--- src/rtl/jk_counter_pkg.sv ---
// jk_counter_pkg: shared definitions for the J-K modulo counter.
//
// Holds the {j,k} command encoding driven into each J-K stage and the
// modulo next-count helper used by the counter's next-state logic.
//
// Optional build macro used by the counter: JK_COUNTER_SATURATE_EN.

package jk_counter_pkg;

  // {j,k} command applied to one J-K stage.
  typedef logic [1:0] jk_cmd_t;

  localparam jk_cmd_t HOLD   = 2'b00;
  localparam jk_cmd_t RESET  = 2'b01;
  localparam jk_cmd_t SET    = 2'b10;
  localparam jk_cmd_t TOGGLE = 2'b11;

  // Next value of a modulo-'modulus' up/down counter. Out-of-range inputs
  // return 0 so a corrupted count always re-enters the legal sequence.
  function automatic int unsigned next_count(input int unsigned cur,
                                             input logic        up,
                                             input int unsigned modulus);
    if (cur >= modulus) begin
      return 32'd0;
    end
    if (up) begin
      return (cur == modulus - 32'd1) ? 32'd0 : cur + 32'd1;
    end
    return (cur == 32'd0) ? modulus - 32'd1 : cur - 32'd1;
  endfunction

endpackage

--- src/rtl/jk_stage.sv ---
// jk_stage: one J-K flip-flop with asynchronous active-low clear.
//
// Ports:
//   clk   - rising-edge clock
//   clr_n - asynchronous active-low clear, forces q to 0
//   j, k  - J-K inputs: 00 hold, 01 reset, 10 set, 11 toggle
//   q     - stage output
//   q_n   - complemented stage output

module jk_stage
  import jk_counter_pkg::*;
(
  input  logic clk,
  input  logic clr_n,
  input  logic j,
  input  logic k,
  output logic q,
  output logic q_n
);

  logic q_q;

  always_ff @(posedge clk or negedge clr_n) begin
    if (!clr_n) begin
      q_q <= 1'b0;
    end else begin
      unique case ({j, k})
        HOLD:    q_q <= q_q;
        RESET:   q_q <= 1'b0;
        SET:     q_q <= 1'b1;
        TOGGLE:  q_q <= ~q_q;
        default: q_q <= q_q;
      endcase
    end
  end

  assign q   = q_q;
  assign q_n = ~q_q;

endmodule

--- src/rtl/jk_mod_counter.sv ---
// jk_mod_counter: synchronous modulo-MODULUS up/down counter built from WIDTH
// J-K flip-flop stages. Each cycle the next-state logic issues one {j,k}
// command per stage: TOGGLE/HOLD while counting, SET/RESET while loading or
// recovering from an illegal count.
//
// Parameters:
//   WIDTH   - counter width in bits
//   MODULUS - count range 0..MODULUS-1, 2 <= MODULUS <= 2**WIDTH
//
// Ports:
//   clk      - rising-edge clock
//   clr_n    - asynchronous active-low clear (count, wrap and tc go to 0)
//   en       - count enable
//   up_dn    - 1 counts up, 0 counts down
//   load     - synchronous parallel load, has priority over en
//   load_val - value to load, clamped to MODULUS-1
//   count    - current count (q vector of the stages)
//   tc       - terminal count, combinational
//   wrap     - registered one-cycle pulse after a wrapping count step
//
// Build option: define JK_COUNTER_SATURATE_EN to make counting saturate at
// the terminal value instead of wrapping; wrap then stays 0.

module jk_mod_counter
  import jk_counter_pkg::*;
#(
  parameter int unsigned WIDTH   = 4,
  parameter int unsigned MODULUS = 10
) (
  input  logic             clk,
  input  logic             clr_n,
  input  logic             en,
  input  logic             up_dn,
  input  logic             load,
  input  logic [WIDTH-1:0] load_val,
  output logic [WIDTH-1:0] count,
  output logic             tc,
  output logic             wrap
);

  if (WIDTH < 1 || WIDTH > 31) begin : g_bad_width
    $error("jk_mod_counter: WIDTH must be in 1..31");
  end

  if (MODULUS < 2 || MODULUS > (32'd1 << WIDTH)) begin : g_bad_modulus
    $error("jk_mod_counter: MODULUS must satisfy 2 <= MODULUS <= 2**WIDTH");
  end

  localparam logic [WIDTH-1:0] MaxVal = WIDTH'(MODULUS - 1);

  logic [WIDTH-1:0] stage_q;
  logic [WIDTH-1:0] stage_q_n;
  jk_cmd_t [WIDTH-1:0] jk_cmd;

  logic             at_max;
  logic             at_zero;
  logic             illegal;
  logic             tc_raw;
  logic [WIDTH-1:0] load_tgt;
  logic [WIDTH-1:0] step_val;
  logic [WIDTH-1:0] next_val;
  logic             wrap_d;
  logic             wrap_q;

  assign at_max  = (stage_q == MaxVal);
  // All complemented outputs high means every stage holds 0.
  assign at_zero = &stage_q_n;
  assign illegal = (32'(stage_q) >= MODULUS);

  assign load_tgt = (32'(load_val) >= MODULUS) ? MaxVal : load_val;
  assign step_val = WIDTH'(next_count(32'(stage_q), up_dn, MODULUS));

  assign tc_raw = en & ~load & ((up_dn & at_max) | (~up_dn & at_zero));

  always_comb begin
    next_val = stage_q;
    wrap_d   = 1'b0;
    for (int i = 0; i < WIDTH; i++) begin
      jk_cmd[i] = HOLD;
    end

    if (load) begin
      next_val = load_tgt;
      for (int i = 0; i < WIDTH; i++) begin
        jk_cmd[i] = next_val[i] ? SET : RESET;
      end
    end else if (en) begin
      if (illegal) begin
        // Explicit SET/RESET so recovery does not depend on the corrupted q.
        next_val = '0;
        for (int i = 0; i < WIDTH; i++) begin
          jk_cmd[i] = next_val[i] ? SET : RESET;
        end
      end else begin
`ifdef JK_COUNTER_SATURATE_EN
        next_val = tc_raw ? stage_q : step_val;
`else
        next_val = step_val;
        wrap_d   = tc_raw;
`endif
        for (int i = 0; i < WIDTH; i++) begin
          jk_cmd[i] = (stage_q[i] ^ next_val[i]) ? TOGGLE : HOLD;
        end
      end
    end
  end

  for (genvar i = 0; i < WIDTH; i++) begin : g_stage
    jk_stage u_stage (
      .clk   (clk),
      .clr_n (clr_n),
      .j     (jk_cmd[i][1]),
      .k     (jk_cmd[i][0]),
      .q     (stage_q[i]),
      .q_n   (stage_q_n[i])
    );
  end

  always_ff @(posedge clk or negedge clr_n) begin
    if (!clr_n) begin
      wrap_q <= 1'b0;
    end else begin
      wrap_q <= wrap_d;
    end
  end

  assign count = stage_q;
  // Clear holds tc low even though en/up_dn may describe a terminal state.
  assign tc    = tc_raw & clr_n;
  assign wrap  = wrap_q;

endmodule
--- config.mk ---
export PLATFORM = asap7
export DESIGN_NAME = jk_mod_counter
export DESIGN_NICKNAME = d
export VERILOG_FILES = /design/src/rtl/jk_counter_pkg.sv /design/src/rtl/jk_stage.sv /design/src/rtl/jk_mod_counter.sv
export SDC_FILE = /design/constraint.sdc
export NUM_CORES = 1
export LEC_CHECK = 0
export CAP_MARGIN = 5
export CORE_MARGIN = 1.5
export CORE_UTILIZATION = 35
export CORNER = TC
export CTS_CLUSTER_DIAMETER = 8
export CTS_CLUSTER_SIZE = 24
export DETAILED_ROUTE_END_ITERATION = 16
export DONT_BUFFER_PORTS = 1
export GPL_ROUTABILITY_DRIVEN = 0
export GPL_TIMING_DRIVEN = 0
export MAX_ROUTING_LAYER = M5
export SETUP_SLACK_MARGIN = 15.0
export SLEW_MARGIN = 20
export SYNTH_ARGS = -nofsm -noshare
export SYNTH_HDL_FRONTEND = slang
export SYNTH_SLANG_ARGS = --single-unit
--- constraint.sdc ---
# times in ps, capacitances in fF
create_clock -name clk -period 360 [get_ports clk]
set_input_delay 54 -clock clk [delete_from_list [all_inputs] [get_ports clk]]
set_output_delay 54 -clock clk [all_outputs]
set_load 1 [all_outputs]
--- asap7_excerpts/config.mk ---
# Some lines of asap7/config.mk
# A value set with ?= is a default, which the design's own settings replace.
export DONT_USE_CELLS          = *x1p*_ASAP7* *xp*_ASAP7*
export DONT_USE_CELLS          += SDF* ICG*
export PLACE_DENSITY ?= 0.60
export MIN_ROUTING_LAYER       ?= M2
export MIN_CLK_ROUTING_LAYER   ?= M4
export MAX_ROUTING_LAYER       ?= M7
--- asap7_excerpts/tech.lef ---
# Some lines of asap7/lef/asap7_tech_1x_201209.lef
LAYER M1
  TYPE ROUTING ;
  DIRECTION VERTICAL ;
  PITCH 0.036 ;
  WIDTH 0.018 ;
END M1
LAYER M2
  TYPE ROUTING ;
  DIRECTION HORIZONTAL ;
  WIDTH 0.018 ;
  PITCH 0.045 0.036 ;
END M2
LAYER M3
  TYPE ROUTING ;
  DIRECTION VERTICAL ;
  PITCH 0.036 ;
  WIDTH 0.018 ;
END M3
LAYER M4
  TYPE ROUTING ;
  DIRECTION HORIZONTAL ;
  PITCH 0.048 ;
  WIDTH 0.024 ;
END M4
LAYER M5
  TYPE ROUTING ;
  DIRECTION VERTICAL ;
  PITCH 0.048 ;
  WIDTH 0.024 ;
END M5
LAYER M6
  TYPE ROUTING ;
  DIRECTION HORIZONTAL ;
  PITCH 0.064 ;
  WIDTH 0.032 ;
END M6
LAYER M7
  TYPE ROUTING ;
  DIRECTION VERTICAL ;
  PITCH 0.064 ;
  WIDTH 0.032 ;
  TYPE ROUTING ;
  DIRECTION VERTICAL ;
END M7
# Some lines of asap7/lef/asap7sc7p5t_28_R_1x_220121a.lef
SITE asap7sc7p5t
  CLASS CORE ;
  SIZE 0.054 BY 0.270 ;
END asap7sc7p5t
--- asap7_excerpts/setRC.tcl ---
# Some lines of asap7/setRC.tcl
# kohm/um and fF/um, for estimates until the routed wires are extracted.
set_layer_rc -layer M2 -resistance 4.62311E-02 -capacitance 1.84542E-01
set_layer_rc -layer M3 -resistance 3.63251E-02 -capacitance 1.53955E-01
set_layer_rc -layer M4 -resistance 2.03083E-02 -capacitance 1.89434E-01
set_layer_rc -layer M5 -resistance 1.93005E-02 -capacitance 1.71593E-01
set_layer_rc -layer M6 -resistance 1.18619E-02 -capacitance 1.76146E-01
set_layer_rc -layer M7 -resistance 1.25311E-02 -capacitance 1.47030E-01
set_wire_rc -signal -resistance 3.23151E-02 -capacitance 1.73323E-01
set_wire_rc -clock -resistance 5.13971E-02 -capacitance 1.44549E-01
--- asap7_excerpts/cells.lib ---
/* Excerpt of the cell library that the flow read, with its values unchanged. It holds, for a
   selection of cell families, the type with the most instances after synthesis of the first run. It
   also covers part of the worst setup path after synthesis of the first run. Delay tables are given
   for some arcs of that path, cut to the rows and columns near its slews and loads. Of an arc's
   conditions, only those that set its delay on the path are kept. All files have the units and
   conditions of the first. Everything else is left out. */
/* asap7/lib/NLDM/asap7sc7p5t_AO_RVT_TT_nldm_211120.lib.gz */
library (asap7sc7p5t_AO_RVT_TT_nldm_211120) {
  delay_model : table_lookup;
  capacitive_load_unit (1,ff);
  leakage_power_unit : "1pW";
  time_unit : "1ps";
  voltage_unit : "1V";
  input_threshold_pct_fall : 50;
  input_threshold_pct_rise : 50;
  nom_temperature : 25;
  nom_voltage : 0.7;
  output_threshold_pct_fall : 50;
  output_threshold_pct_rise : 50;
  slew_lower_threshold_pct_fall : 10;
  slew_lower_threshold_pct_rise : 10;
  slew_upper_threshold_pct_fall : 90;
  slew_upper_threshold_pct_rise : 90;
  operating_conditions (PVT_0P7V_25C) {
    process : 1;
    temperature : 25;
    voltage : 0.7;
  }
  cell (AO21x1_ASAP7_75t_R) {
    area : 0.08748;
    leakage_power () {
      value : 121.333;
    }
    pin (Y) {
      direction : output;
      function : "(A1 * A2) + (B)";
    }
    pin (A1) {
      direction : input;
      capacitance : 0.556025;
    }
    pin (A2) {
      direction : input;
      capacitance : 0.57002;
    }
    pin (B) {
      direction : input;
      capacitance : 0.570737;
    }
  }
}
/* asap7/lib/NLDM/asap7sc7p5t_INVBUF_RVT_TT_nldm_220122.lib.gz */
library (asap7sc7p5t_INVBUF_RVT_TT_nldm_211120) {
  cell (INVx1_ASAP7_75t_R) {
    area : 0.04374;
    leakage_power () {
      value : 51.1588;
    }
    pin (Y) {
      direction : output;
      function : "!A";
    }
    pin (A) {
      direction : input;
      capacitance : 0.619928;
    }
  }
}
/* asap7/lib/NLDM/asap7sc7p5t_OA_RVT_TT_nldm_211120.lib.gz */
library (asap7sc7p5t_OA_RVT_TT_nldm_211120) {
  lu_table_template (delay_template_7x7_x1) {
    variable_1 : input_net_transition;
    variable_2 : total_output_net_capacitance;
  }
  cell (OA21x2_ASAP7_75t_R) {
    area : 0.10206;
    leakage_power () {
      value : 177.822;
    }
    pin (Y) {
      direction : output;
      function : "(A1 * B) + (A2 * B)";
      timing () {
        related_pin : "B";
        timing_sense : positive_unate;
        timing_type : combinational;
        when : "(A1 * !A2)";
        cell_rise (delay_template_7x7_x1) {
          index_1 ("20, 40");
          index_2 ("1.44, 2.88, 5.76");
          values ( \
            "25.2324, 28.9025, 35.2839", \
            "29.2952, 33.0099, 39.4472" \
          );
        }
      }
    }
    pin (A1) {
      direction : input;
      capacitance : 0.554684;
    }
    pin (A2) {
      direction : input;
      capacitance : 0.584891;
    }
    pin (B) {
      direction : input;
      capacitance : 0.572654;
    }
  }
}
/* asap7/lib/NLDM/asap7sc7p5t_SEQ_RVT_TT_nldm_220123.lib */
library (asap7sc7p5t_SEQ_RVT_TT_nldm_220123) {
  lu_table_template (delay_template_7x7) {
    variable_1 : input_net_transition;
    variable_2 : total_output_net_capacitance;
  }
  cell (DFFASRHQNx1_ASAP7_75t_R) {
    area : 0.37908;
    leakage_power () {
      value : 288.555;
    }
    pin (QN) {
      direction : output;
      function : "IQN";
      timing () {
        related_pin : "CLK";
        timing_sense : non_unate;
        timing_type : rising_edge;
        cell_fall (delay_template_7x7) {
          index_1 ("5, 10, 20");
          index_2 ("1.44, 2.88, 5.76, 11.52");
          values ( \
            "58.133, 67.2161, 80.6453, 102.26", \
            "59.8579, 68.9454, 82.3745, 103.994", \
            "63.2169, 72.3062, 85.7377, 107.359" \
          );
        }
      }
    }
    pin (CLK) {
      direction : input;
      capacitance : 0.462899;
    }
    pin (D) {
      direction : input;
      capacitance : 0.561679;
    }
    pin (RESETN) {
      direction : input;
      capacitance : 0.73979;
    }
    pin (SETN) {
      direction : input;
      capacitance : 1.07945;
    }
    ff (IQN,IQNN) {
      clear : "!SETN";
      clocked_on : "CLK";
      next_state : "!D";
      preset : "!RESETN";
    }
  }
}
/* asap7/lib/NLDM/asap7sc7p5t_SIMPLE_RVT_TT_nldm_211120.lib.gz */
library (asap7sc7p5t_SIMPLE_RVT_TT_nldm_211120) {
  lu_table_template (delay_template_7x7_x1) {
    variable_1 : input_net_transition;
    variable_2 : total_output_net_capacitance;
  }
  cell (AND2x2_ASAP7_75t_R) {
    area : 0.08748;
    pin (Y) {
      direction : output;
      function : "(A * B)";
      timing () {
        related_pin : "A";
        timing_sense : positive_unate;
        timing_type : combinational;
        cell_fall (delay_template_7x7_x1) {
          index_1 ("40, 80");
          index_2 ("1.44, 2.88");
          values ( \
            "32.0602, 35.2617", \
            "42.0096, 45.4473" \
          );
        }
      }
    }
    pin (A) {
      direction : input;
      capacitance : 0.483326;
    }
    pin (B) {
      direction : input;
      capacitance : 0.526322;
    }
  }
  cell (AND3x1_ASAP7_75t_R) {
    area : 0.08748;
    leakage_power () {
      value : 100.76;
    }
    pin (Y) {
      direction : output;
      function : "(A * B * C)";
    }
    pin (A) {
      direction : input;
      capacitance : 0.589755;
    }
    pin (B) {
      direction : input;
      capacitance : 0.553015;
    }
    pin (C) {
      direction : input;
      capacitance : 0.55229;
    }
  }
  cell (NAND3x1_ASAP7_75t_R) {
    area : 0.16038;
    pin (Y) {
      direction : output;
      function : "(!A) + (!B) + (!C)";
      timing () {
        related_pin : "C";
        timing_sense : negative_unate;
        timing_type : combinational;
        cell_rise (delay_template_7x7_x1) {
          index_1 ("10, 20, 40");
          index_2 ("0.72, 1.44");
          values ( \
            "15.9856, 19.0814", \
            "19.6811, 22.6392", \
            "26.6235, 30.1082" \
          );
        }
      }
    }
    pin (A) {
      direction : input;
      capacitance : 1.29358;
    }
    pin (B) {
      direction : input;
      capacitance : 1.26033;
    }
    pin (C) {
      direction : input;
      capacitance : 1.208;
    }
  }
}
### Use of the excerpt's cells after synthesis of the first run

Cells by type:

| library cell | count | area of all instances (sq um) |
|---|---|---|
| OA21x2 | 8 | 0.816 |
| AND3x1 | 7 | 0.612 |
| INVx1 | 7 | 0.306 |
| AO21x1 | 6 | 0.525 |
| DFFASRHQNx1 | 5 | 1.895 |
| AND2x2 | 3 | 0.262 |
| NAND3x1 | 1 | 0.160 |
| other types (14) | 24 | 2.435 |
| all cells | 61 | 7.013 |

### Slew, load and delay along the worst setup path after synthesis of the first run

No wires, ideal clock.

| start of the path | value |
|---|---|
| kind | register to register |
| launch clock arrival | 0.0 ps |

Arc by arc:

| library cell | timing arc | transitions | slew at the input (ps) | output load (fF) | cell delay (ps) | arrival at the output (ps) |
|---|---|---|---|---|---|---|
| DFFASRHQNx1 | CLK -> QN | rise -> fall | 0.0 | 4.53 | 73.2 | 73.2 |
| AND2x2 | A -> Y | fall -> fall | 48.6 | 0.51 | 32.1 | 105.3 |
| OR5x1 | E -> Y | fall -> fall | 8.4 | 0.57 | 45.2 | 150.5 |
| OA21x2 | B -> Y | fall -> fall | 15.0 | 1.73 | 21.1 | 171.6 |
| NAND3x1 | C -> Y | fall -> rise | 12.3 | 0.57 | 16.2 | 187.8 |
| OA21x2 | B -> Y | rise -> rise | 20.5 | 0.56 | 23.1 | 210.9 |

| at the end point | value |
|---|---|
| data arrival time | 210.9 ps |
| data required time | 341.2 ps |
| slack | 130.3 ps |

==> metrics.yaml, run 1 <==
placed_design:
  dpl_worst_slack_ps: 118.5
  dp_hpwl_um: 116.4
  port_buffers: 0
  dp_cells: 97
synthesis:
  synth_seq_area_share: 0.2703
  synth.distinct_cells: 21
  synth_largest_area_cell: "DFFASRHQNx1"
  synth_top_area_frac: 0.2703
  ys_ff_latch: 5
  syn_area_per_cell_um2: 0.1150
  synth_area_leaders: "DFFASRHQNx1 (27%), OA21x2 (12%), AND3x1 (8.7%), AO21x1 (7.5%), AOI211x1 (5.0%)"
  yosys_warnings: 1
  synth_cells: 61
  netlist_area_um2: 7.013
power_and_ir_drop:
  power.density_mw_per_mm2: 10920
  irDropWorstVdd_uv: 3209
  leakage_nw: 5.395
  power.total_uw: 92.70
routing:
  drt-vias-per-instance: 5.441
  drc: 0
  firstDrtPassIters: 2
  drt_iter0_drc: 11
  drt-total-wl_um: 139
  antenna_left: 0
  m2_length_um: 54
  m3_length_um: 62
  m4WireLength_um: 14
  num_vias: 555
  wl_per_cell_um: 1.363
worst_setup_path:
  worst_r2r_path_depth: 5
  cp_max_fo: 7
  crit_type: "register to output port"
  r2r_slack_ps: 117
  timing.rr.end: "g_stage[2].u_stage.q"
  cp-end-kind: "output port"
  r2r-start: "g_stage[2].u_stage.q"
  worst_setup_path_start_kind: "register"
  crit_arrival_ps: 218
  cp.required_ps: 306
floorplan:
  die_w_um: 7.476
  row_count: 16
  dieArea_um2: 55.89
  die_h_um: 7.476
  start_util: 0.3666
  coreArea_um2: 19.13
  ioPinCount: 15
layout:
  layout-drive-gt1-share: 0.3857
  final_common_cell: "BUFx2"
  num_antenna_cells: 0
  final_nets: 80
  areaGrowthSynthToFinish_pct: 21.00
  finalNonFillerCells: 102
  final_cell_mix: "BUFx2 (9), OA21x2 (8), INVx1 (7), AND3x1 (7), AO21x1 (6)"
cts:
  tritoncts: "built"
  htree_levels: 1
  insertion_delay_ps: 35
  cts_made_buffers: 3
  clkSinkCount: 5
  post-cts-setup-buffers: 0
  clkTransAtPathRegs_ps: 12
  clock_path_buffers: 2
  ctsRootBufferMaster: "BUFx2"
sta:
  setup_violations: 0
  hold_viol_final: 0
  tightest_slew_ps: 63.86
  fin_ws_ps: 88.41
  fmax_mhz: 3682
  rsz0062_at_grt: "false"
  holdWs_ps: 10.95
  finalSetupTns_ps: 0
  fin_crit_ps: 271.6
  slew_viol_final: 0
  skew_ps: 1.535
  period_share: 0.7544
  relSlewSlack: 0.8004
grt:
  overflow: 0
  track_usage: 0.04283
  grt_max_degree: 9
  grt_pass1_vias: 531
  grt_pass1_wl_um: 233
min_path:
  hold_path.class: "primary input to async pin"
status:
  status: "finished, final reports clean"
job:
  maxCapViolCount: 0
-- cells in the mapped netlist --
master / number
OR5x1: 1
AOI21x1: 1
OA211x2: 2
INVx2: 1
NOR2x2: 1
NAND2x1: 3
OR3x1: 4
AND2x2: 3
NAND3x1: 1
AOI211x1: 2
BUFx4f: 1
OA21x2: 8
DFFASRHQNx1: 5
INVx4: 1
AO32x1: 1
AND3x1: 7
TIEHIx1: 1
BUFx6f: 1
AO21x1: 6
INVx1: 7
BUFx2: 4
-- critical path, stage by stage (launching register included) --
cell	delay, ps
DFFASRHQNx1	80
AND2x2	32
AND3x1	25
OA21x2	23
AND2x2	21
-- repair_timing --
item | CTS | global route
endpoints found under the setup margin | 0 | 0
hold buffers | 1 | 0
hold endpoints to repair | 5 | 0
gates resized for setup | 0 | 0
-- power by group --
part	internal, mW	switching (mW)	total, mW
combinational	0.0263	0.0230	0.0494
sequential	0.0198	0.00593	0.0257
clock	0.0111	0.00652	0.0176
-- state kept, by name, indices dropped and copies added, names as in the netlist --
signal	flops
wrap	1
g_stage.u_stage.q	4
-- how the worst max path moves through the flow --
stage / start / end / slack, ps / cells past startpoint
after floorplan: g_stage[2].u_stage.q / g_stage[2].u_stage.q / 130 / 5
after global routing: g_stage[0].u_stage.q / tc / 81 / 4
after CTS: g_stage[2].u_stage.q / tc / 87 / 4
after global placement: g_stage[2].u_stage.q / g_stage[2].u_stage.q / 120 / 5
final: g_stage[2].u_stage.q / tc / 88 / 4
after detailed placement: g_stage[0].u_stage.q / g_stage[1].u_stage.q / 118 / 5
-- final cells by class --
cell class                      instances  area, um^2
Tie cell                                5      0.2187
Fill cell                             115       10.64
Sequential cell                         5       1.895
Buffer                                  6      0.5540
Tap cell                               32      0.9331
Clock buffer                            4      0.2916
Timing Repair Buffer                    1     0.07290
Inverter                                9      0.4520
Multi-Input combinational cell         40       4.068
-- cells by family after synthesis --
family,synth area share
compound gates,0.3077
simple gates,0.2723
buf+inv,0.1435
flops,0.2703
other cells,0.006237
-- layer usage --
layer / part of all wire / track usage / up-vias
M7: 0 / - / -
M6: 0 / - / 0
M5: 0.058 / 0.01988 / 0
M4: 0.10 / 0.01521 / 9
M3: 0.45 / 0.06024 / 30
M2: 0.39 / 0.06667 / 296
M1: - / - / 220
-- metrics by stage --
stage / cell area [um^2] / util
after floorplan: 7.188 / -
after global placement: 8.121 / 0.4245
after detailed placement: 8.121 / 0.4245
after CTS: 8.486 / 0.4436
after global routing: 8.486 / 0.4436
final: 8.486 / 0.4436
Power figures use the tool's default switching activity.
==> run 2: changes to the inputs <==
==> constraint.sdc (replaced) <==
# times in ps, capacitances in fF
create_clock -name clk -period 215 [get_ports clk]
set_input_delay 32.25 -clock clk [delete_from_list [all_inputs] [get_ports clk]]
set_output_delay 32.25 -clock clk [all_outputs]
set_load 1 [all_outputs]
==> run 2 against run 1 <==
  * The run now ends with setup timing unresolved
  * Die area did not move
  * Wire length rose by 16%
  * Via count rose by 8.8%
  * First-iteration DRC count fell by 45%
  * Total power rose by 110%
  * Global-route usage rose by 0.42 points
==> metrics.yaml, run 2 (synthesis results as in run 1) <==
layout:
  multi_input_area_um2: 4.184
  final_common_cell: "BUFx2"
  fin_area_um2: 9.564
  areaGrowthSynthToFinish_pct: 36.38
  fin_util: 0.5000
  final_nets: 90
  finalNonFillerCells: 112
  layout-drive-gt1-share: 0.4750
  regArea_um2: 1.895
  final_cell_mix: "BUFx2 (10), OA21x2 (8), BUFx3 (8)"
  n_fill_cell: 126
  num_antenna_cells: 0
  largest_reg_flops: 4
sta:
  slew_viol_final: 0
  rsz0062_at_grt: "true"
  fin_ws_ps: -20.31
  hold_viol_final: 0
  relSlewSlack: 0.8737
  fmax_mhz: 4250
  period_share: 1.094
  skew_ps: 1.722
  tightest_slew_ps: 40.42
  finalSetupTns_ps: -59.15
  setup_violations: 4
  fin_crit_ps: 235.3
placed_design:
  placed_cell_area_um2: 8.121
  dp_hpwl_um: 121
  port_buffers: 0
  dp_cells: 97
  dpl_worst_slack_ps: -25.15
worst_setup_path:
  cp.required_ps: 183
  crit_type: "register to output port"
  cp_max_fo: 7
  r2r-start: "g_stage[3].u_stage.q"
  crit_path_start: "g_stage[2].u_stage.q"
  crit_arrival_ps: 203
  cp-end-kind: "output port"
  worst_setup_path_start_kind: "register"
floorplan:
  ioPinCount: 15
  die_w_um: 7.476
  dieArea_um2: 55.89
  die_h_um: 7.476
  start_util: 0.3666
  coreArea_um2: 19.13
  row_count: 16
min_path:
  hold_path.class: "primary input to async pin"
routing:
  wl_per_cell_um: 1.438
  num_vias: 604
  drt_iter0_drc: 6
  drc: 0
  antenna_left: 0
  firstDrtPassIters: 2
  drt-vias-per-instance: 5.393
  drt-total-wl_um: 161
power_and_ir_drop:
  power.density_mw_per_mm2: 19890
  leakage_nw: 6.815
  irDropWorstVdd_uv: 4116
grt:
  grt_pass1_vias: 605
  grt_max_degree: 9
  overflow: 0
  grt_pass1_wl_um: 258
  track_usage: 0.04708
job:
  maxCapViolCount: 0
cts:
  clock_path_buffers: 2
  clkSinkCount: 5
  clkTransAtPathRegs_ps: 13
  ctsRootBufferMaster: "BUFx2"
  tritoncts: "built"
  cts_made_buffers: 3
  insertion_delay_ps: 36
  htree_levels: 1
status:
  violations: "setup timing"
  status: "finished, violations left"
## run 2: final timing paths
check / to / slack (ps) / cells past startpoint
max in group asynchronous: g_stage[2].u_stage.q / 196 / 2
min in group clk: wrap / 14 / 2
max reg2reg: g_stage[2].u_stage.q / -17 / 6
min reg2reg: g_stage[3].u_stage.q / 96 / 3
max: tc / -20 / 5
min: g_stage[3].u_stage.q / 4 / 2
## run 2: repair_timing
action                                 4_1_cts  5_1_grt
setup endpoints to repair                    5        6
gates resized for setup                      3        2
setup buffers                                7        2
endpoints found under the hold margin        5        0
hold buffers                                 2        0
pin swaps                                    4        1
## run 2: power by group
| part | internal (mW) | leakage (nW) | switching [mW] |
|---|---|---|---|
| Combinational | 0.0689 | 5.68 | 0.0531 |
| Clock | 0.0186 | 0.273 | 0.0115 |
| Sequential | 0.0331 | 0.858 | 0.00513 |
| Total | 0.121 | 6.82 | 0.0697 |
## run 2: critical path: stages, from the launching register on
cell         delay [ps]
DFFASRHQNx1          57
BUFx6f               23
AND2x4               20
AND3x1               23
OA21x2               24
AND2x4               19
## run 2: cell type report
cell class	count	area share
multi-input combinational	40	0.4375
tap	32	0.09756
inverter	9	0.05183
sequential	5	0.1982
timing repair buffer	11	0.1037
buffer	6	0.05793
clock buffer	4	0.03049
tie	5	0.02287
## run 2: stage by stage
stage	total power, mW	hold slack [ps]
after global routing	0.1973	5.236
final	0.1903	3.574
after CTS	0.1824	4.393
after global placement	0.1258	11.25
after detailed placement	0.1267	11.24
after floorplan	0.1180	11.09
## run 2: layer usage
metal,routed length [um],up-vias,GRT usage
M7,0,-,-
M6,0,0,-
M5,11,0,0.02798
M4,12,10,0.009413
M3,83,35,0.07448
M2,54,319,0.06484
M1,-,240,-
==> run 3: changes to the inputs <==
==> constraint.sdc (replaced) <==
# times in ps, capacitances in fF
create_clock -name clk -period 215 [get_ports clk]
set_input_delay 43 -clock clk [delete_from_list [all_inputs] [get_ports clk]]
set_output_delay 43 -clock clk [all_outputs]
set_load 1 [all_outputs]
==> run 3 against run 2 <==
  * The run still ends with setup timing unresolved
  * First-iteration DRC count grew 17%
  * Maximum frequency shrank 2.6%
  * Via count grew 1.3%
  * Critical path type unchanged
  * Largest power group unchanged
==> metrics.yaml, run 3 (synthesis results as in run 1) <==
status:
  status: "finished, violations left"
  violations: "setup timing"
floorplan:
  ioPinCount: 15
  dieArea_um2: 55.89
  coreArea_um2: 19.13
  start_util: 0.3666
  row_count: 16
  die_w_um: 7.476
  die_h_um: 7.476
layout:
  fin_util: 0.5084
  n_fill_cell: 125
  largest_reg_flops: 4
  areaGrowthSynthToFinish_pct: 38.67
  num_antenna_cells: 0
  final_cell_mix: "OA21x2 (8), BUFx2 (8), AND3x1 (7), BUFx3 (7), AO21x1 (6)"
  final_nets: 90
  finalNonFillerCells: 112
  layout-drive-gt1-share: 0.4875
worst_setup_path:
  critPathCapture: "tc"
  crit_type: "register to output port"
  crit_path_start: "g_stage[3].u_stage.q"
  timing.rr.end: "g_stage[3].u_stage.q"
  cp_max_fo: 6
  crit_arrival_ps: 199
  r2r-start: "g_stage[0].u_stage.q"
  r2r_slack_ps: -17
  cp-end-kind: "output port"
  cp.required_ps: 172
  worst_r2r_path_depth: 6
  worst_setup_path_start_kind: "register"
routing:
  drt-total-wl_um: 163
  wl_per_cell_um: 1.455
  num_vias: 612
  drc: 0
  drt-vias-per-instance: 5.464
  firstDrtPassIters: 2
  drt_iter0_drc: 7
  antenna_left: 0
min_path:
  hold_path.class: "primary input to async pin"
cts:
  insertion_delay_ps: 36
  cts_made_buffers: 3
  ctsRootBufferMaster: "BUFx2"
  clock_path_buffers: 2
  clkTransAtPathRegs_ps: 12
  htree_levels: 1
  tritoncts: "built"
  clkSinkCount: 5
grt:
  grt_max_degree: 9
  overflow: 0
  grt_use_m3: 0.07174
  grt_use_m4: 0.009413
  m2_usage: 0.06844
  top_usage_layer: "M3"
  grt_pass1_wl_um: 259
  grt_pass1_vias: 577
  track_usage: 0.04802
sta:
  slew_viol_final: 0
  tightest_slew_ps: 36.49
  fmax_mhz: 4140
  holdWs_ps: 15.02
  hold_viol_final: 0
  fin_crit_ps: 241.5
  skew_ps: 1.579
  fin_ws_ps: -26.52
  relSlewSlack: 0.8860
  period_share: 1.123
  rsz0062_at_grt: "true"
  setup_violations: 4
power_and_ir_drop:
  power.density_mw_per_mm2: 19680
  irDropWorstVdd_uv: 4364
  leakage_nw: 7.144
job:
  maxCapViolCount: 0
placed_design:
  dp_hpwl_um: 115.1
  dp_cells: 97
  port_buffers: 0
## run 3: per-stage QoR
step | TNS (ps) | area [um^2] | total power [mW] | setup slack (ps)
final | -66.14 | 9.725 | 0.1914 | -26.52
after global routing | -86.31 | 9.725 | 0.1983 | -32.62
after CTS | -57.24 | 9.404 | 0.1814 | -27.49
after detailed placement | -70.96 | 8.121 | 0.1260 | -26.92
after global placement | -65.31 | 8.121 | 0.1255 | -25.86
after floorplan | -24.55 | 7.188 | 0.1180 | -12.43
## run 3: how the worst min path moves through the flow
stage / endpoint / slack, ps / from / cells after the start
final: g_stage[1].u_stage.q / 15 / clr_n / 2
after CTS: wrap / 0.2 / clr_n / 1
after detailed placement: g_stage[1].u_stage.q / 22 / clr_n / 0
after global placement: g_stage[0].u_stage.q / 22 / clr_n / 0
after global routing: g_stage[1].u_stage.q / 16 / clr_n / 2
after floorplan: g_stage[0].u_stage.q / 22 / clr_n / 0
## run 3: cell type report
| cell class | instances | area, um^2 | share of cell area |
|---|---|---|---|
| Buffer | 6 | 0.6998 | 0.07196 |
| Clock buffer | 4 | 0.2916 | 0.02999 |
| Inverter | 9 | 0.5103 | 0.05247 |
| Multi-Input combinational cell | 40 | 4.126 | 0.4243 |
| Sequential cell | 5 | 1.895 | 0.1949 |
| Tap cell | 32 | 0.9331 | 0.09595 |
| Tie cell | 5 | 0.2187 | 0.02249 |
| Timing Repair Buffer | 11 | 1.050 | 0.1079 |
## run 3: timing repair
item	4_1_cts	5_1_grt
hold buffers	1	1
endpoints found under the setup margin	6	7
endpoints found under the hold margin	5	3
setup buffers	8	1
gates resized for setup	7	5
pin swaps	10	4
## run 3: routing by layer
metal  part of all wire  routed length [um]
M7                    0                   0
M5                0.061                  10
M6                    0                   0
M4                0.080                  13
M3                 0.50                  82
M2                 0.35                  57
## run 3: power by group
group | leakage [nW] | internal, mW | total [mW] | switching (mW)
logic | 6.01 | 0.0699 | 0.124 | 0.0538
registers | 0.858 | 0.0331 | 0.0378 | 0.00467
clock network | 0.273 | 0.0186 | 0.0299 | 0.0113
total | 7.14 | 0.122 | 0.191 | 0.0698
## run 3: worst max-delay path, cell delays in order (launching register included)
cell and delay [ps]:
DFFASRHQNx1 61, BUFx6f 26, INVx4 9, AND3x1 24, OA21x2 24, AND2x4 19
